==> config.mk <==
export PLATFORM = ihp-sg13g2
export DESIGN_NAME = load_buffer
export DESIGN_NICKNAME = d
export VERILOG_FILES = /design/src/rtl/load_buffer_pkg.sv /design/src/rtl/load_buffer_extend.sv /design/src/rtl/load_buffer.sv
export SDC_FILE = /design/constraint.sdc
export NUM_CORES = 1
export LEC_CHECK = 0
export ABC_AREA = 1
export BUFFER_PORTS_ARGS = -buffer_cell sg13g2_buf_2
export CAP_MARGIN = 20
export CORE_MARGIN = 20
export CORE_UTILIZATION = 40
export CTS_CLUSTER_DIAMETER = 30
export DETAILED_ROUTE_END_ITERATION = 10
export GPL_TIMING_DRIVEN = 0
export HOLD_SLACK_MARGIN = 0.03
export PLACE_DENSITY = 0.58
export SLEW_MARGIN = 20
export SYNTH_ARGS = -nofsm -noshare
export SYNTH_HDL_FRONTEND = slang
export SYNTH_HIERARCHICAL = 1
export SYNTH_SLANG_ARGS = --single-unit
==> constraint.sdc <==
create_clock -name clk_in -period 2.35 [get_ports clk_in]
set_input_delay 0.705 -clock clk_in [delete_from_list [all_inputs] [get_ports clk_in]]
set_output_delay 0.705 -clock clk_in [all_outputs]
set_load 0.02 [all_outputs]
==> src/rtl/load_buffer_pkg.sv <==
// Shared widths, opcode encodings and types for the load buffer.
// Opcodes LB..LHU are contiguous; size codes match the memory controller.
package load_buffer_pkg;

  localparam int IDWidth       = 32;
  localparam int ROBWidth      = 4;
  localparam int AddressWidth  = 32;
  localparam int InstTypeWidth = 6;
  localparam int LBCount       = 8;

  localparam logic [InstTypeWidth-1:0] LB  = 6'd10;
  localparam logic [InstTypeWidth-1:0] LH  = 6'd11;
  localparam logic [InstTypeWidth-1:0] LW  = 6'd12;
  localparam logic [InstTypeWidth-1:0] LBU = 6'd13;
  localparam logic [InstTypeWidth-1:0] LHU = 6'd14;

  localparam logic [1:0] SZ_B = 2'd0;
  localparam logic [1:0] SZ_H = 2'd1;
  localparam logic [1:0] SZ_W = 2'd2;

  typedef enum logic [1:0] {
    IDLE,
    WAIT,
    DRAIN
  } lb_state_e;

  typedef struct packed {
    logic [AddressWidth-1:0]  addr;
    logic [ROBWidth-1:0]      dest;
    logic [InstTypeWidth-1:0] opcode;
  } lb_entry_t;

endpackage

==> src/rtl/load_buffer_extend.sv <==
// Load result extension and access-size decode.
// Unknown opcodes fall back to a word access with data passed through.
module load_extend
  import load_buffer_pkg::*;
(
  input  logic [InstTypeWidth-1:0] opcode,
  input  logic [IDWidth-1:0]       data,
  output logic [IDWidth-1:0]       result,
  output logic [1:0]               size
);

  always_comb begin
    result = data;
    size   = SZ_W;
    unique case (1'b1)
      opcode == LB: begin
        result = {{(IDWidth-8){data[7]}}, data[7:0]};
        size   = SZ_B;
      end
      opcode == LH: begin
        result = {{(IDWidth-16){data[15]}}, data[15:0]};
        size   = SZ_H;
      end
      opcode == LBU: begin
        result = {{(IDWidth-8){1'b0}}, data[7:0]};
        size   = SZ_B;
      end
      opcode == LHU: begin
        result = {{(IDWidth-16){1'b0}}, data[15:0]};
        size   = SZ_H;
      end
      opcode == LW: begin
        result = data;
        size   = SZ_W;
      end
      default: ;
    endcase
  end

endmodule

==> src/rtl/load_buffer.sv <==
// In-order load queue: one outstanding memory read, extended CDB broadcast.
// A flush while a read is in flight drains that read without broadcasting.
module load_buffer
  import load_buffer_pkg::*;
#(
  parameter int DEPTH = LBCount,
  parameter int PTR_W = $clog2(DEPTH)
) (
  input  logic                     clk_in,
  input  logic                     rst_in,
  input  logic                     rdy_in,
  input  logic                     rob_lbuffer_rst_in,
  input  logic                     addrunit_lbuffer_en_in,
  input  logic [AddressWidth-1:0]  addrunit_lbuffer_addr_in,
  input  logic [ROBWidth-1:0]      addrunit_lbuffer_dest_in,
  input  logic [InstTypeWidth-1:0] addrunit_lbuffer_opcode_in,
  output logic                     lbuffer_rs_rdy_out,
  output logic                     lbuffer_memctrl_req_out,
  output logic [AddressWidth-1:0]  lbuffer_memctrl_addr_out,
  output logic [1:0]               lbuffer_memctrl_size_out,
  input  logic                     memctrl_lbuffer_done_in,
  input  logic [IDWidth-1:0]       memctrl_lbuffer_data_in,
  output logic [ROBWidth-1:0]      lbuffer_cdb_b_out,
  output logic [IDWidth-1:0]       lbuffer_cdb_result_out
);

  lb_entry_t        mem_q [DEPTH];
  lb_entry_t        head;
  logic [PTR_W-1:0] head_q;
  logic [PTR_W-1:0] tail_q;
  logic [PTR_W:0]   count_q;
  lb_state_e        state_q;
  lb_state_e        state_d;

  logic               flush;
  logic               full;
  logic               enq;
  logic               pop;
  logic               done;
  logic [IDWidth-1:0] ext_res;
  logic [1:0]         head_size;

  assign flush = rob_lbuffer_rst_in;
  assign done  = memctrl_lbuffer_done_in;
  assign head  = mem_q[head_q];
  assign full  = count_q == (PTR_W+1)'(DEPTH);
  assign enq   = addrunit_lbuffer_en_in && !full;
  assign pop   = (state_q == WAIT) && done;

  // One spare slot covers a load the RS launched before seeing rdy drop.
  assign lbuffer_rs_rdy_out =
    count_q <= (PTR_W+1)'(DEPTH-2);

  load_extend u_ext (
    .opcode (head.opcode),
    .data   (memctrl_lbuffer_data_in),
    .result (ext_res),
    .size   (head_size)
  );

  always_comb begin
    state_d = state_q;
    unique case (state_q)
      IDLE:
        if (!flush && count_q != '0)
          state_d = WAIT;
      WAIT:
        if (done)       state_d = IDLE;
        else if (flush) state_d = DRAIN;
      DRAIN:
        if (done) state_d = IDLE;
      default: state_d = IDLE;
    endcase
  end

  always_ff @(posedge clk_in or negedge rst_in) begin
    if (!rst_in)     state_q <= IDLE;
    else if (rdy_in) state_q <= state_d;
  end

  always_ff @(posedge clk_in) begin
    if (rdy_in && !flush && enq)
      mem_q[tail_q] <= '{
        addr:   addrunit_lbuffer_addr_in,
        dest:   addrunit_lbuffer_dest_in,
        opcode: addrunit_lbuffer_opcode_in
      };
  end

  always_ff @(posedge clk_in or negedge rst_in) begin
    if (!rst_in) begin
      head_q  <= '0;
      tail_q  <= '0;
      count_q <= '0;
    end else if (rdy_in) begin
      if (flush) begin
        head_q  <= '0;
        tail_q  <= '0;
        count_q <= '0;
      end else begin
        if (enq) tail_q <= tail_q + 1'b1;
        if (pop) head_q <= head_q + 1'b1;
        count_q <= count_q
                 + (PTR_W+1)'(enq)
                 - (PTR_W+1)'(pop);
      end
    end
  end

  always_ff @(posedge clk_in or negedge rst_in) begin
    if (!rst_in) begin
      lbuffer_memctrl_req_out  <= 1'b0;
      lbuffer_memctrl_addr_out <= '0;
      lbuffer_memctrl_size_out <= '0;
      lbuffer_cdb_b_out        <= '0;
      lbuffer_cdb_result_out   <= '0;
    end else if (rdy_in) begin
      lbuffer_cdb_b_out <= '0;
      if (state_q == IDLE && state_d == WAIT) begin
        lbuffer_memctrl_req_out  <= 1'b1;
        lbuffer_memctrl_addr_out <= head.addr;
        lbuffer_memctrl_size_out <= head_size;
      end
      if (state_q != IDLE && state_d == IDLE)
        lbuffer_memctrl_req_out <= 1'b0;
      // A read completing on the flush cycle belongs to a squashed load.
      if (pop && !flush) begin
        lbuffer_cdb_b_out      <= head.dest;
        lbuffer_cdb_result_out <= ext_res;
      end
    end
  end

  full_enq_a: assert property (
    @(posedge clk_in) disable iff (!rst_in)
    !(rdy_in && !flush && addrunit_lbuffer_en_in && full)
  ) else $warning("load_buffer: enqueue while full dropped");

endmodule

==> results of run 1 <==
[timing repair]
| item | 4_1_cts | 5_1_grt |
|---|---|---|
| setup buffers | 16 | 18 |
| pin swaps | 11 | 23 |
| endpoints found under the setup margin | 30 | 25 |
| gates resized for setup | 122 | 48 |
[final cells by class]
type                       count  area share, %
clock buffer                 197           17.0
clock inverter                71          0.870
timing repair buffer         330           6.56
inverter                     165           1.78
tie                          336           4.73
buffer                       162           4.92
sequential                   419           39.8
multi-input combinational   1367           24.3
[logic make-up after synthesis]
group	synth area share (%)
and+or+nand+nor	15.0
AOI/OAI and AO/OA	16.3
DFF	56.7
buffers and inverters	8.82
muxes	3.06
xor gates and xnor gates	0.0802
other	0.0201
[worst max path at each step]
stage	depth (start not counted)	end
final	23	lbuffer_cdb_result_out[22]$_DFFE_PN0P_
after global routing	22	lbuffer_cdb_result_out[21]$_DFFE_PN0P_
after CTS	19	lbuffer_cdb_result_out[21]$_DFFE_PN0P_
after detailed placement	23	lbuffer_cdb_result_out[21]$_DFFE_PN0P_
after global placement	15	lbuffer_cdb_result_out[22]$_DFFE_PN0P_
after floorplan	19	lbuffer_cdb_result_out[16]$_DFFE_PN0P_
[routing by layer]
| layer | GRT usage, % | vias to the layer above | part of all wire, % |
|---|---|---|---|
| Metal5 | 0 | - | 0.12 |
| Metal4 | 0.741 | 16 | 5.8 |
| Metal3 | 19.8 | 622 | 46 |
| Metal2 | 28.5 | 8547 | 49 |
| Metal1 | - | 8831 | - |
[registers in the layout, summed over array words and instances, names as in the netlist]
register,count
tail_q,3
state_q,2
mem_q,336
lbuffer_memctrl_size_out,2
count_q,4
lbuffer_cdb_b_out,4
head_q,3
lbuffer_cdb_result_out,32
lbuffer_memctrl_req_out,1
lbuffer_memctrl_addr_out,32
[worst register-to-register path, stage by stage (launching register included)]
cell and delay, ns:
dfrbpq_2 0.23, buf_16 0.10, inv_2 0.04, buf_8 0.08
buf_16 0.08, buf_8 0.09, buf_16 0.08, buf_8 0.08
buf_8 0.09, nand2b_1 0.05, nand3_1 0.11, a21oi_2 0.12
nand3b_1 0.14, inv_2 0.05, buf_1 0.07, nand2_2 0.03
nor2_2 0.04, and2_1 0.09, buf_8 0.08, a21oi_2 0.09
buf_8 0.10, buf_1 0.10, o21ai_1 0.07, mux2_1 0.12
[where the power goes]
| group | internal (uW) | switching (uW) | total, uW |
|---|---|---|---|
| Clock | 12000 | 3910 | 15900 |
| Sequential | 13000 | 782 | 13800 |
| Combinational | 2620 | 3550 | 6170 |
[placed cells by master, fill, tap and decap left out, drive strengths merged]
cell type	n
nand3b	6
nor2	53
xnor2	1
nor3	4
o21ai	472
tiehi	336
a21oi	96
a221oi	21
xor2	1
buf	689
and2	3
a21o	19
inv	236
nand3	69
nand4	1
mux2	61
a22oi	17
nand2	408
nand2b	130
dfrbpq	419
nor2b	5
[metrics by stage]
step                      setup slack (ns)  util (%)  hold slack (ns)
final                                0.127      58.2            0.285
after global routing              -0.00775      58.2            0.294
after detailed placement             -1.29      46.3            0.278
after floorplan                      0.560         -            0.265
after global placement              -0.172      45.1            0.275
after CTS                          0.00238      57.6            0.284
==> results.toml, run 1 <==
[layout]
design_area_um2 = 51500
fin_nets = 3044
register_area_um2 = 20500
syn_to_final_growth_pct = 42.4
n_fill_cell = 4603
finalNonFillerCells = 3047
layout-drive-gt1-share_pct = 19.7
multi_input_area_um2 = 12500
diodes = 0

[cts]
cts_sinks = 419
cts_tree = "built"
clockBufferDepth = 4
clk_pin_slew_worst_paths_ns = 0.02
cts_buffers = 183
cts_root_buffer = "buf_16"
postCtsHoldBufs = 0
cts-htree-levels = 5
insertion_delay_ns = 0.41

[worst_setup_path]
cp_top_family = "buffers and inverters"
crit_chain = "buf_16 > inv_2 > buf_8 > buf_16 > buf_8 > buf_16 > buf_8 > buf_8 > nand2b_1 > nand3_1 > a21oi_2 > nand3b_1 > inv_2 > buf_1 > nand2_2 > nor2_2 > and2_1 > buf_8 > a21oi_2 > buf_8 > buf_1 > o21ai_1 > mux2_1"
end_kind = "flop"
crit_top_cell = "buf_8"
cp_max_fo = 8
crit_arrival_ns = 2.49
critical_path_buf_inv_count = 13
worstReg2RegStart = "head_q[0]$_DFFE_PN0P_"
path_class = "reg2reg"
cp_slowest_cell = "dfrbpq_2"
reg2regPathDepth = 23
max_stage_delay_ns = 0.23
crit_start = "head_q[0]$_DFFE_PN0P_"
r2r_slack_ns = 0.13
cp_data_required_time_ns = 2.62
startpoint_type = "flop"
r2r_end = "lbuffer_cdb_result_out[22]$_DFFE_PN0P_"

[route]
wl_metal3_um = 49300
vias = 18016
firstDrtPassIters = 4
antenna_left = 0
drt_iter0_markers = 1221
route.metal4.wl_um = 6230
routed_via_density = 5.91
wl_per_cell_um = 35.5
drc = 0
wl_metal2_um = 52600
routed_wl_um = 108000

[synth]
avgSynthCellArea_um2 = 17.1
syn-instance-count = 2116
synth_top_area_share_pct = 56.7
synth-seq-cells = 419
netlist_top_cells_count = "472 x o21ai_1, 419 x dfrbpq_1, 393 x nand2_1, 159 x inv_1, 130 x nand2b_1"
synth_most_common_cell = "o21ai_1"
ys.flop_type = "dfrbpq_1"
netlist-cell-type-count = 29
synthTopCellsByArea = "dfrbpq_1 57%, o21ai_1 12%, nand2_1 7.9%"
synth.yosys.warnings = 4
netlist_area_um2 = 36200
yosys.area.top_type = "dfrbpq_1"
yosysSeqAreaShare_pct = 56.7

[placement]
numPortBuffers = 142
dp.final_hpwl_um = 81500
dpl-instance-area_um2 = 41100
gp_congestion = 0.529
dp.cells = 2750

[grt]
grt_pass1_wl_um = 152000
grt.overflow.total = 0
grt_pass1_vias = 17791
antenna_found_initial = 0
grtUsageTotal_pct = 12.0
grt_max_degree = 17

[floorplan]
tap_cells = 0
rows = 78
coreArea_um2 = 88600
ios = 152
fp.dieH_um = 341
initial_utilization_pct = 40.9
die_w_um = 341
fp.dieArea_um2 = 116000

[status]
violations = "fanout limit"
status = "complete, but fails checks"

[min_path]
hp-start = "lbuffer_memctrl_addr_out[4]$_DFFE_PN0P_"
holdCritPathClass = "reg2reg"
hold_path_end = "lbuffer_memctrl_addr_out[4]$_DFFE_PN0P_"
holdPathStages = 2

[sta]
fmax_mhz = 450
setup_viol = 0
timing.final.crit_share_pct = 94.6
tightest_slew_ns = 0.541
slew_violations = 0
drv_fanout = 1
finClkSkew_ns = 0.0222
period_minus_slack_ns = 2.22
slew_headroom_pct = 78.4
hold_viol = 0
finalSetupTns_ns = 0

[job]
maxCapViolCount = 0

[pwr]
p_per_area_nw_per_um2 = 696
power.leakage_uw = 2.77
ir_drop_mv = 12.6
power_uw = 35900
Note: power is estimated with default switching activity, not from simulation.
==> run 2: changes to the inputs <==
--- a/config.mk
+++ b/config.mk
@@ -6,15 +6,16 @@
 export NUM_CORES = 1
 export LEC_CHECK = 0
 export ABC_AREA = 1
-export BUFFER_PORTS_ARGS = -buffer_cell sg13g2_buf_2
+export ABC_CLOCK_PERIOD_IN_PS = 2350
 export CAP_MARGIN = 20
 export CORE_MARGIN = 20
-export CORE_UTILIZATION = 40
+export CORE_UTILIZATION = 49
 export CTS_CLUSTER_DIAMETER = 30
 export DETAILED_ROUTE_END_ITERATION = 10
+export DONT_BUFFER_PORTS = 1
 export GPL_TIMING_DRIVEN = 0
 export HOLD_SLACK_MARGIN = 0.03
-export PLACE_DENSITY = 0.58
+export PLACE_DENSITY = 0.67
 export SLEW_MARGIN = 20
 export SYNTH_ARGS = -nofsm -noshare
 export SYNTH_HDL_FRONTEND = slang
==> run 2 against run 1 <==
Compared with the run above: the run still ends with fanout limit unresolved; critical endpoint is now lbuffer_cdb_result_out[27]$_DFFE_PN0P_; first-iteration DRC count is 6.6% higher; clock power is 13% lower; sequential power up 3%; power is 6.9% lower; global-route usage increased by 1.5 points; critical path depth decreased by 7; combinational power decreased by 13%; count of clock-buffer cells in the layout is 11 lower; non-clock buffer count shrank 161; maximum frequency is 2.0% lower; cell area fell by 5.3%.
==> results.toml, run 2 (synthesis results as in run 1) <==
[status]
status = "complete, but fails checks"
violations = "fanout limit"

[layout]
finalNonFillerCells = 2867
largest_register_ffs = 336
multi_input_area_um2 = 12500
n_fill_cell = 3359
register_area_um2 = 20500
fin_nets = 2869
diodes = 0
layout_common_cells = "472 x o21ai_1, 418 x dfrbpq_1, 392 x nand2_1, 336 x tiehi, 190 x inv_1"
final_common_cell = "o21ai_1"
largest-register = "mem_q"
syn_to_final_growth_pct = 34.8
layout-drive-gt1-share_pct = 15.5
reg_top3 = "mem_q (336), lbuffer_cdb_result_out (32), lbuffer_memctrl_addr_out (32)"

[placement]
gp_congestion = 0.535
numPortBuffers = 0
dp.final_hpwl_um = 76300
dp.cells = 2594
dpl_worst_slack_ns = -1.36

[floorplan]
fp.dieArea_um2 = 97200
fp.dieH_um = 312
coreArea_um2 = 72800
ios = 152
tap_cells = 0
initial_utilization_pct = 49.7
rows = 71
die_w_um = 312

[route]
routed_via_density = 6.20
wl_metal2_um = 49700
antenna_left = 0
route.metal4.wl_um = 7980
drc = 0
routed_wl_um = 104000
wl_metal3_um = 45600
firstDrtPassIters = 5
wl_per_cell_um = 36.1
vias = 17763
drt_iter0_markers = 1301

[min_path]
holdCritPathClass = "reg2reg"

[cts]
clockBufferDepth = 4
cts_sinks = 419
cts_tree = "built"
postCtsHoldBufs = 0
cts_buffers = 169
cts_root_buffer = "buf_8"
clk_pin_slew_worst_paths_ns = 0.02
insertion_delay_ns = 0.49
cts-htree-levels = 5

[sta]
finClkSkew_ns = 0.0122
worst_slack_ns = 0.0827
fmax_mhz = 441
setup_viol = 0
slew_headroom_pct = 80.5
period_minus_slack_ns = 2.27
hold_viol = 0
drv_fanout = 1
tightest_slew_ns = 0.488
slew_violations = 0
timing.final.crit_share_pct = 96.5

[grt]
grt_pass1_wl_um = 146000
grt.overflow.total = 0
grtUsageTotal_pct = 13.6
antenna_found_initial = 0
grt_max_degree = 84
grt_pass1_vias = 17048

[worst_setup_path]
end_kind = "flop"
max_stage_delay_ns = 0.35
cp_top_family = "buffers and inverters"
cp_data_required_time_ns = 2.71
critical_path_buf_inv_count = 8
crit_chain = "buf_2 > inv_1 > buf_1 > buf_1 > a21oi_2 > nand3b_1 > buf_1 > nand2_2 > nor2_2 > nor2_2 > nand2_2 > buf_8 > buf_8 > buf_8 > o21ai_1 > mux2_1"
cp_max_fo = 8
path_class = "reg2reg"
startpoint_type = "flop"
cp_slowest_cell = "buf_1"
crit_arrival_ns = 2.63

[pwr]
power.leakage_uw = 1.93
p_per_area_nw_per_um2 = 684
ir_drop_mv = 26.1

[job]
maxCapViolCount = 0
==> run 2: area by class of cell <==
cell class                 instances  area share, %
multi-input combinational       1367           25.7
buffer                           163           5.27
sequential                       419           42.1
clock buffer                     186           15.5
inverter                         165           1.88
tie                              336           5.00
timing repair buffer             168           3.81
clock inverter                    63          0.844
==> run 2: per-layer routing <==
| layer | track usage [%] | vias up | share of wire [%] |
|---|---|---|---|
| Metal5 | 0.00350 | - | 0.37 |
| Metal4 | 1.36 | 30 | 7.7 |
| Metal3 | 21.7 | 795 | 44 |
| Metal2 | 32.3 | 8457 | 48 |
| Metal1 | - | 8481 | - |
==> run 2: per-stage QoR <==
| step | hold WS [ns] | power (uW) | util (%) | instance area (um2) | setup TNS (ns) |
|---|---|---|---|---|---|
| final | 0.284 | 33400 | 67.0 | 48800 | 0 |
| after global routing | 0.289 | 34400 | 67.0 | 48800 | -0.0610 |
| after CTS | 0.284 | 33000 | 66.5 | 48400 | 0 |
| after detailed placement | 0.277 | 18800 | 54.5 | 39700 | -33.57 |
| after global placement | 0.274 | 18300 | 53.1 | 38600 | -0.555 |
| after floorplan | 0.265 | 17000 | - | 38600 | 0 |
==> run 2: path summary, 6_finish.rpt <==
| check | endpoint | start | depth (start not counted) | slack, ns |
|---|---|---|---|---|
| setup / recovery | lbuffer_cdb_result_out[27]$_DFFE_PN0P_ | head_q[1]$_DFFE_PN0P_ | 16 | 0.08 |
| hold / removal | mem_q[2][22]$_DFFE_PP_ | mem_q[2][22]$_DFFE_PP_ | 2 | 0.28 |
| setup reg to reg | lbuffer_cdb_result_out[27]$_DFFE_PN0P_ | head_q[1]$_DFFE_PN0P_ | 16 | 0.08 |
| hold reg to reg | mem_q[2][22]$_DFFE_PP_ | mem_q[2][22]$_DFFE_PP_ | 2 | 0.28 |
| max in group asynchronous | lbuffer_memctrl_addr_out[16]$_DFFE_PN0P_ | rst_in | 0 | 1.94 |
| min in group asynchronous | lbuffer_cdb_b_out[3]$_DFFE_PN0P_ | rst_in | 0 | 0.33 |
==> run 2: worst reg2reg max path, stage by stage, from the launching register on <==
cell and delay (ns):
dfrbpq_1 0.16, buf_2 0.15, inv_1 0.15, buf_1 0.21
buf_1 0.35, a21oi_2 0.11, nand3b_1 0.22, buf_1 0.12
nand2_2 0.04, nor2_2 0.04, nor2_2 0.07, nand2_2 0.07
buf_8 0.09, buf_8 0.08, buf_8 0.08, o21ai_1 0.10
mux2_1 0.12
==> run 2: what timing repair did <==
action / 4_1_cts / 5_1_grt
resized for setup: 128 / 34
setup endpoints to repair: 35 / 21
pin swaps: 14 / 11
setup buffers: 11 / 15
==> run 2: report_power, final <==
group	internal (uW)	switching (uW)
logic	2310	3040
clock network	10300	3560
registers	13000	1180
total	25600	7770
==> run 3: changes to the inputs <==
--- a/config.mk
+++ b/config.mk
@@ -9,13 +9,13 @@
 export ABC_CLOCK_PERIOD_IN_PS = 2350
 export CAP_MARGIN = 20
 export CORE_MARGIN = 20
-export CORE_UTILIZATION = 49
+export CORE_UTILIZATION = 40
 export CTS_CLUSTER_DIAMETER = 30
 export DETAILED_ROUTE_END_ITERATION = 10
 export DONT_BUFFER_PORTS = 1
 export GPL_TIMING_DRIVEN = 0
 export HOLD_SLACK_MARGIN = 0.03
-export PLACE_DENSITY = 0.67
+export PLACE_DENSITY = 0.56
 export SLEW_MARGIN = 20
 export SYNTH_ARGS = -nofsm -noshare
 export SYNTH_HDL_FRONTEND = slang
==> run 3 against run 2 <==
Compared with the run above: the flow still finishes with violations (fanout limit); hold slack worse by 0.0020 ns; first-iteration DRC count down 13%; clock power up 12%; non-clock buffer count down 13; count of clock-buffer cells in the layout up 7; critical path depth up 9; worst setup slack better by 0.0054 ns; sequential share of layout area down 0.67 points; register-to-register slack about the same.
==> results.toml, run 3 (synthesis results as in run 1) <==
[grt]
grt_max_degree = 84
grt_pass1_vias = 17034
grt.overflow.total = 0
antenna_found_initial = 0
grtUsageTotal_pct = 12.0
grt_pass1_wl_um = 150000

[sta]
fmax_mhz = 442
finalSetupTns_ns = 0
setup_viol = 0
tightest_slew_ns = 0.593
period_minus_slack_ns = 2.26
holdWs_ns = 0.282
drv_fanout = 1
slew_headroom_pct = 76.3
slew_violations = 0
finClkSkew_ns = 0.0159
timing.final.crit_share_pct = 96.3
hold_viol = 0

[worst_setup_path]
cp_slowest_cell = "dfrbpq_2"
crit_arrival_ns = 2.53
cp_top_family = "buffers and inverters"
reg2regPathDepth = 25
startpoint_type = "flop"
critical_path_buf_inv_count = 14
max_stage_delay_ns = 0.18
end_kind = "flop"
r2r_slack_ns = 0.09
cp_data_required_time_ns = 2.62
crit_top_cell = "buf_8"
r2r_end = "lbuffer_cdb_result_out[19]$_DFFE_PN0P_"
path_class = "reg2reg"
cp_max_fo = 8
worstReg2RegStart = "head_q[0]$_DFFE_PN0P_"

[floorplan]
initial_utilization_pct = 40.9
fp.dieArea_um2 = 116000
coreArea_um2 = 88600
fp.dieH_um = 341
die_w_um = 341
ios = 152
tap_cells = 0
rows = 78

[route]
firstDrtPassIters = 5
drt_iter0_markers = 1135
routed_via_density = 6.09
routed_wl_um = 108000
vias = 17476
drc = 0
wl_per_cell_um = 37.7
antenna_left = 0

[status]
status = "complete, but fails checks"
violations = "fanout limit"

[cts]
cts_root_buffer = "buf_16"
cts_buffers = 180
cts-htree-levels = 5
cts_tree = "built"
cts_sinks = 419
clockBufferDepth = 4
clk_pin_slew_worst_paths_ns = 0.02
insertion_delay_ns = 0.40

[min_path]
hold_path_end = "mem_q[2][41]$_DFFE_PP_"
hp-start = "mem_q[2][41]$_DFFE_PP_"
holdPathStages = 2
holdCritPathClass = "reg2reg"

[job]
maxCapViolCount = 0

[pwr]
power.leakage_uw = 2.86
p_comb_share_pct = 15.0
switchingPower_uw = 8030
seqPwrFrac_pct = 40.5
ir_drop_mv = 18.3
internal_power_uw = 26900
p_sw_share_pct = 23.0
p_clk_share_pct = 44.5
p_per_area_nw_per_um2 = 705

[placement]
numPortBuffers = 0
gp_congestion = 0.517
dp.final_hpwl_um = 80200

[layout]
layout_common_cells = "472 x o21ai_1, 417 x dfrbpq_1, 393 x nand2_1, 336 x tiehi, 201 x inv_1"
largest_register_ffs = 336
n_fill_cell = 4724
layout-drive-gt1-share_pct = 15.6
syn_to_final_growth_pct = 37.0
largest-register = "mem_q"
diodes = 0
reg_top3 = "mem_q (336), lbuffer_cdb_result_out (32), lbuffer_memctrl_addr_out (32)"
final_common_cell = "o21ai_1"
fin_nets = 2867
## run 3: timing repair
action,CTS,global route
hold buffers,0,0
endpoints found under the setup margin,33,25
setup buffers,7,5
resized for setup,124,27
pin swaps,8,15
## run 3: final cells by class
cell class                      instances  area [um2]  area share [%]
Buffer                                163        2490            5.01
Clock buffer                          193        8540            17.2
Clock inverter                         72         443           0.893
Inverter                              165         916            1.85
Multi-Input combinational cell       1367       12500            25.2
Sequential cell                       419       20500            41.4
Tie cell                              336        2440            4.92
Timing Repair Buffer                  155        1710            3.45
## run 3: worst min-delay path, stage by stage, from the launching register on
cell and delay, ns:
dfrbpq_1 0.17, nand2_1 0.04, o21ai_1 0.04
## run 3: routing by layer
metal,wire length [um],track usage [%],vias to the layer above
Metal1,-,-,8481
Metal2,53400,28.4,8369
Metal3,49200,19.7,607
Metal4,5250,0.723,19
Metal5,143,0,-
## run 3: metrics by stage
stage          total power, uW  std cells  setup slack, ns  cell area (um2)  util, %
2_1_floorplan            17000       2451            0.560            38600        -
3_3_place_gp             18500       2451           -0.221            38600     43.6
3_5_place_dp             18900       2594            -1.26            39700     44.8
4_1_cts                  34800       2865          0.00269            49400     55.7
5_1_grt                  36000       2870         -0.00374            49600     56.0
6_report                 34900       2870           0.0881            49600     56.0
## run 3: worst max-delay path by stage
stage	start	to	slack, ns	depth (start not counted)
6_report	head_q[0]$_DFFE_PN0P_	lbuffer_cdb_result_out[19]$_DFFE_PN0P_	0.09	25
5_1_grt	head_q[2]$_DFFE_PN0P_	lbuffer_cdb_result_out[30]$_DFFE_PN0P_	-0.004	21
4_1_cts	head_q[0]$_DFFE_PN0P_	lbuffer_cdb_result_out[19]$_DFFE_PN0P_	0.003	23
3_5_place_dp	head_q[0]$_DFFE_PN0P_	lbuffer_cdb_result_out[21]$_DFFE_PN0P_	-1.26	23
3_3_place_gp	head_q[1]$_DFFE_PN0P_	lbuffer_cdb_result_out[24]$_DFFE_PN0P_	-0.22	15
2_1_floorplan	head_q[2]$_DFFE_PN0P_	lbuffer_cdb_result_out[16]$_DFFE_PN0P_	0.56	19
## run 3: power groups by stage
| stage | sequential (uW) | clock, uW | combinational [uW] |
|---|---|---|---|
| after floorplan | 13900 | 0 | 3110 |
| after global placement | 14200 | 0 | 4340 |
| after detailed placement | 14200 | 0 | 4670 |
| after CTS | 14200 | 15600 | 5030 |
| after global routing | 14300 | 16000 | 5740 |
| final | 14200 | 15600 | 5230 |
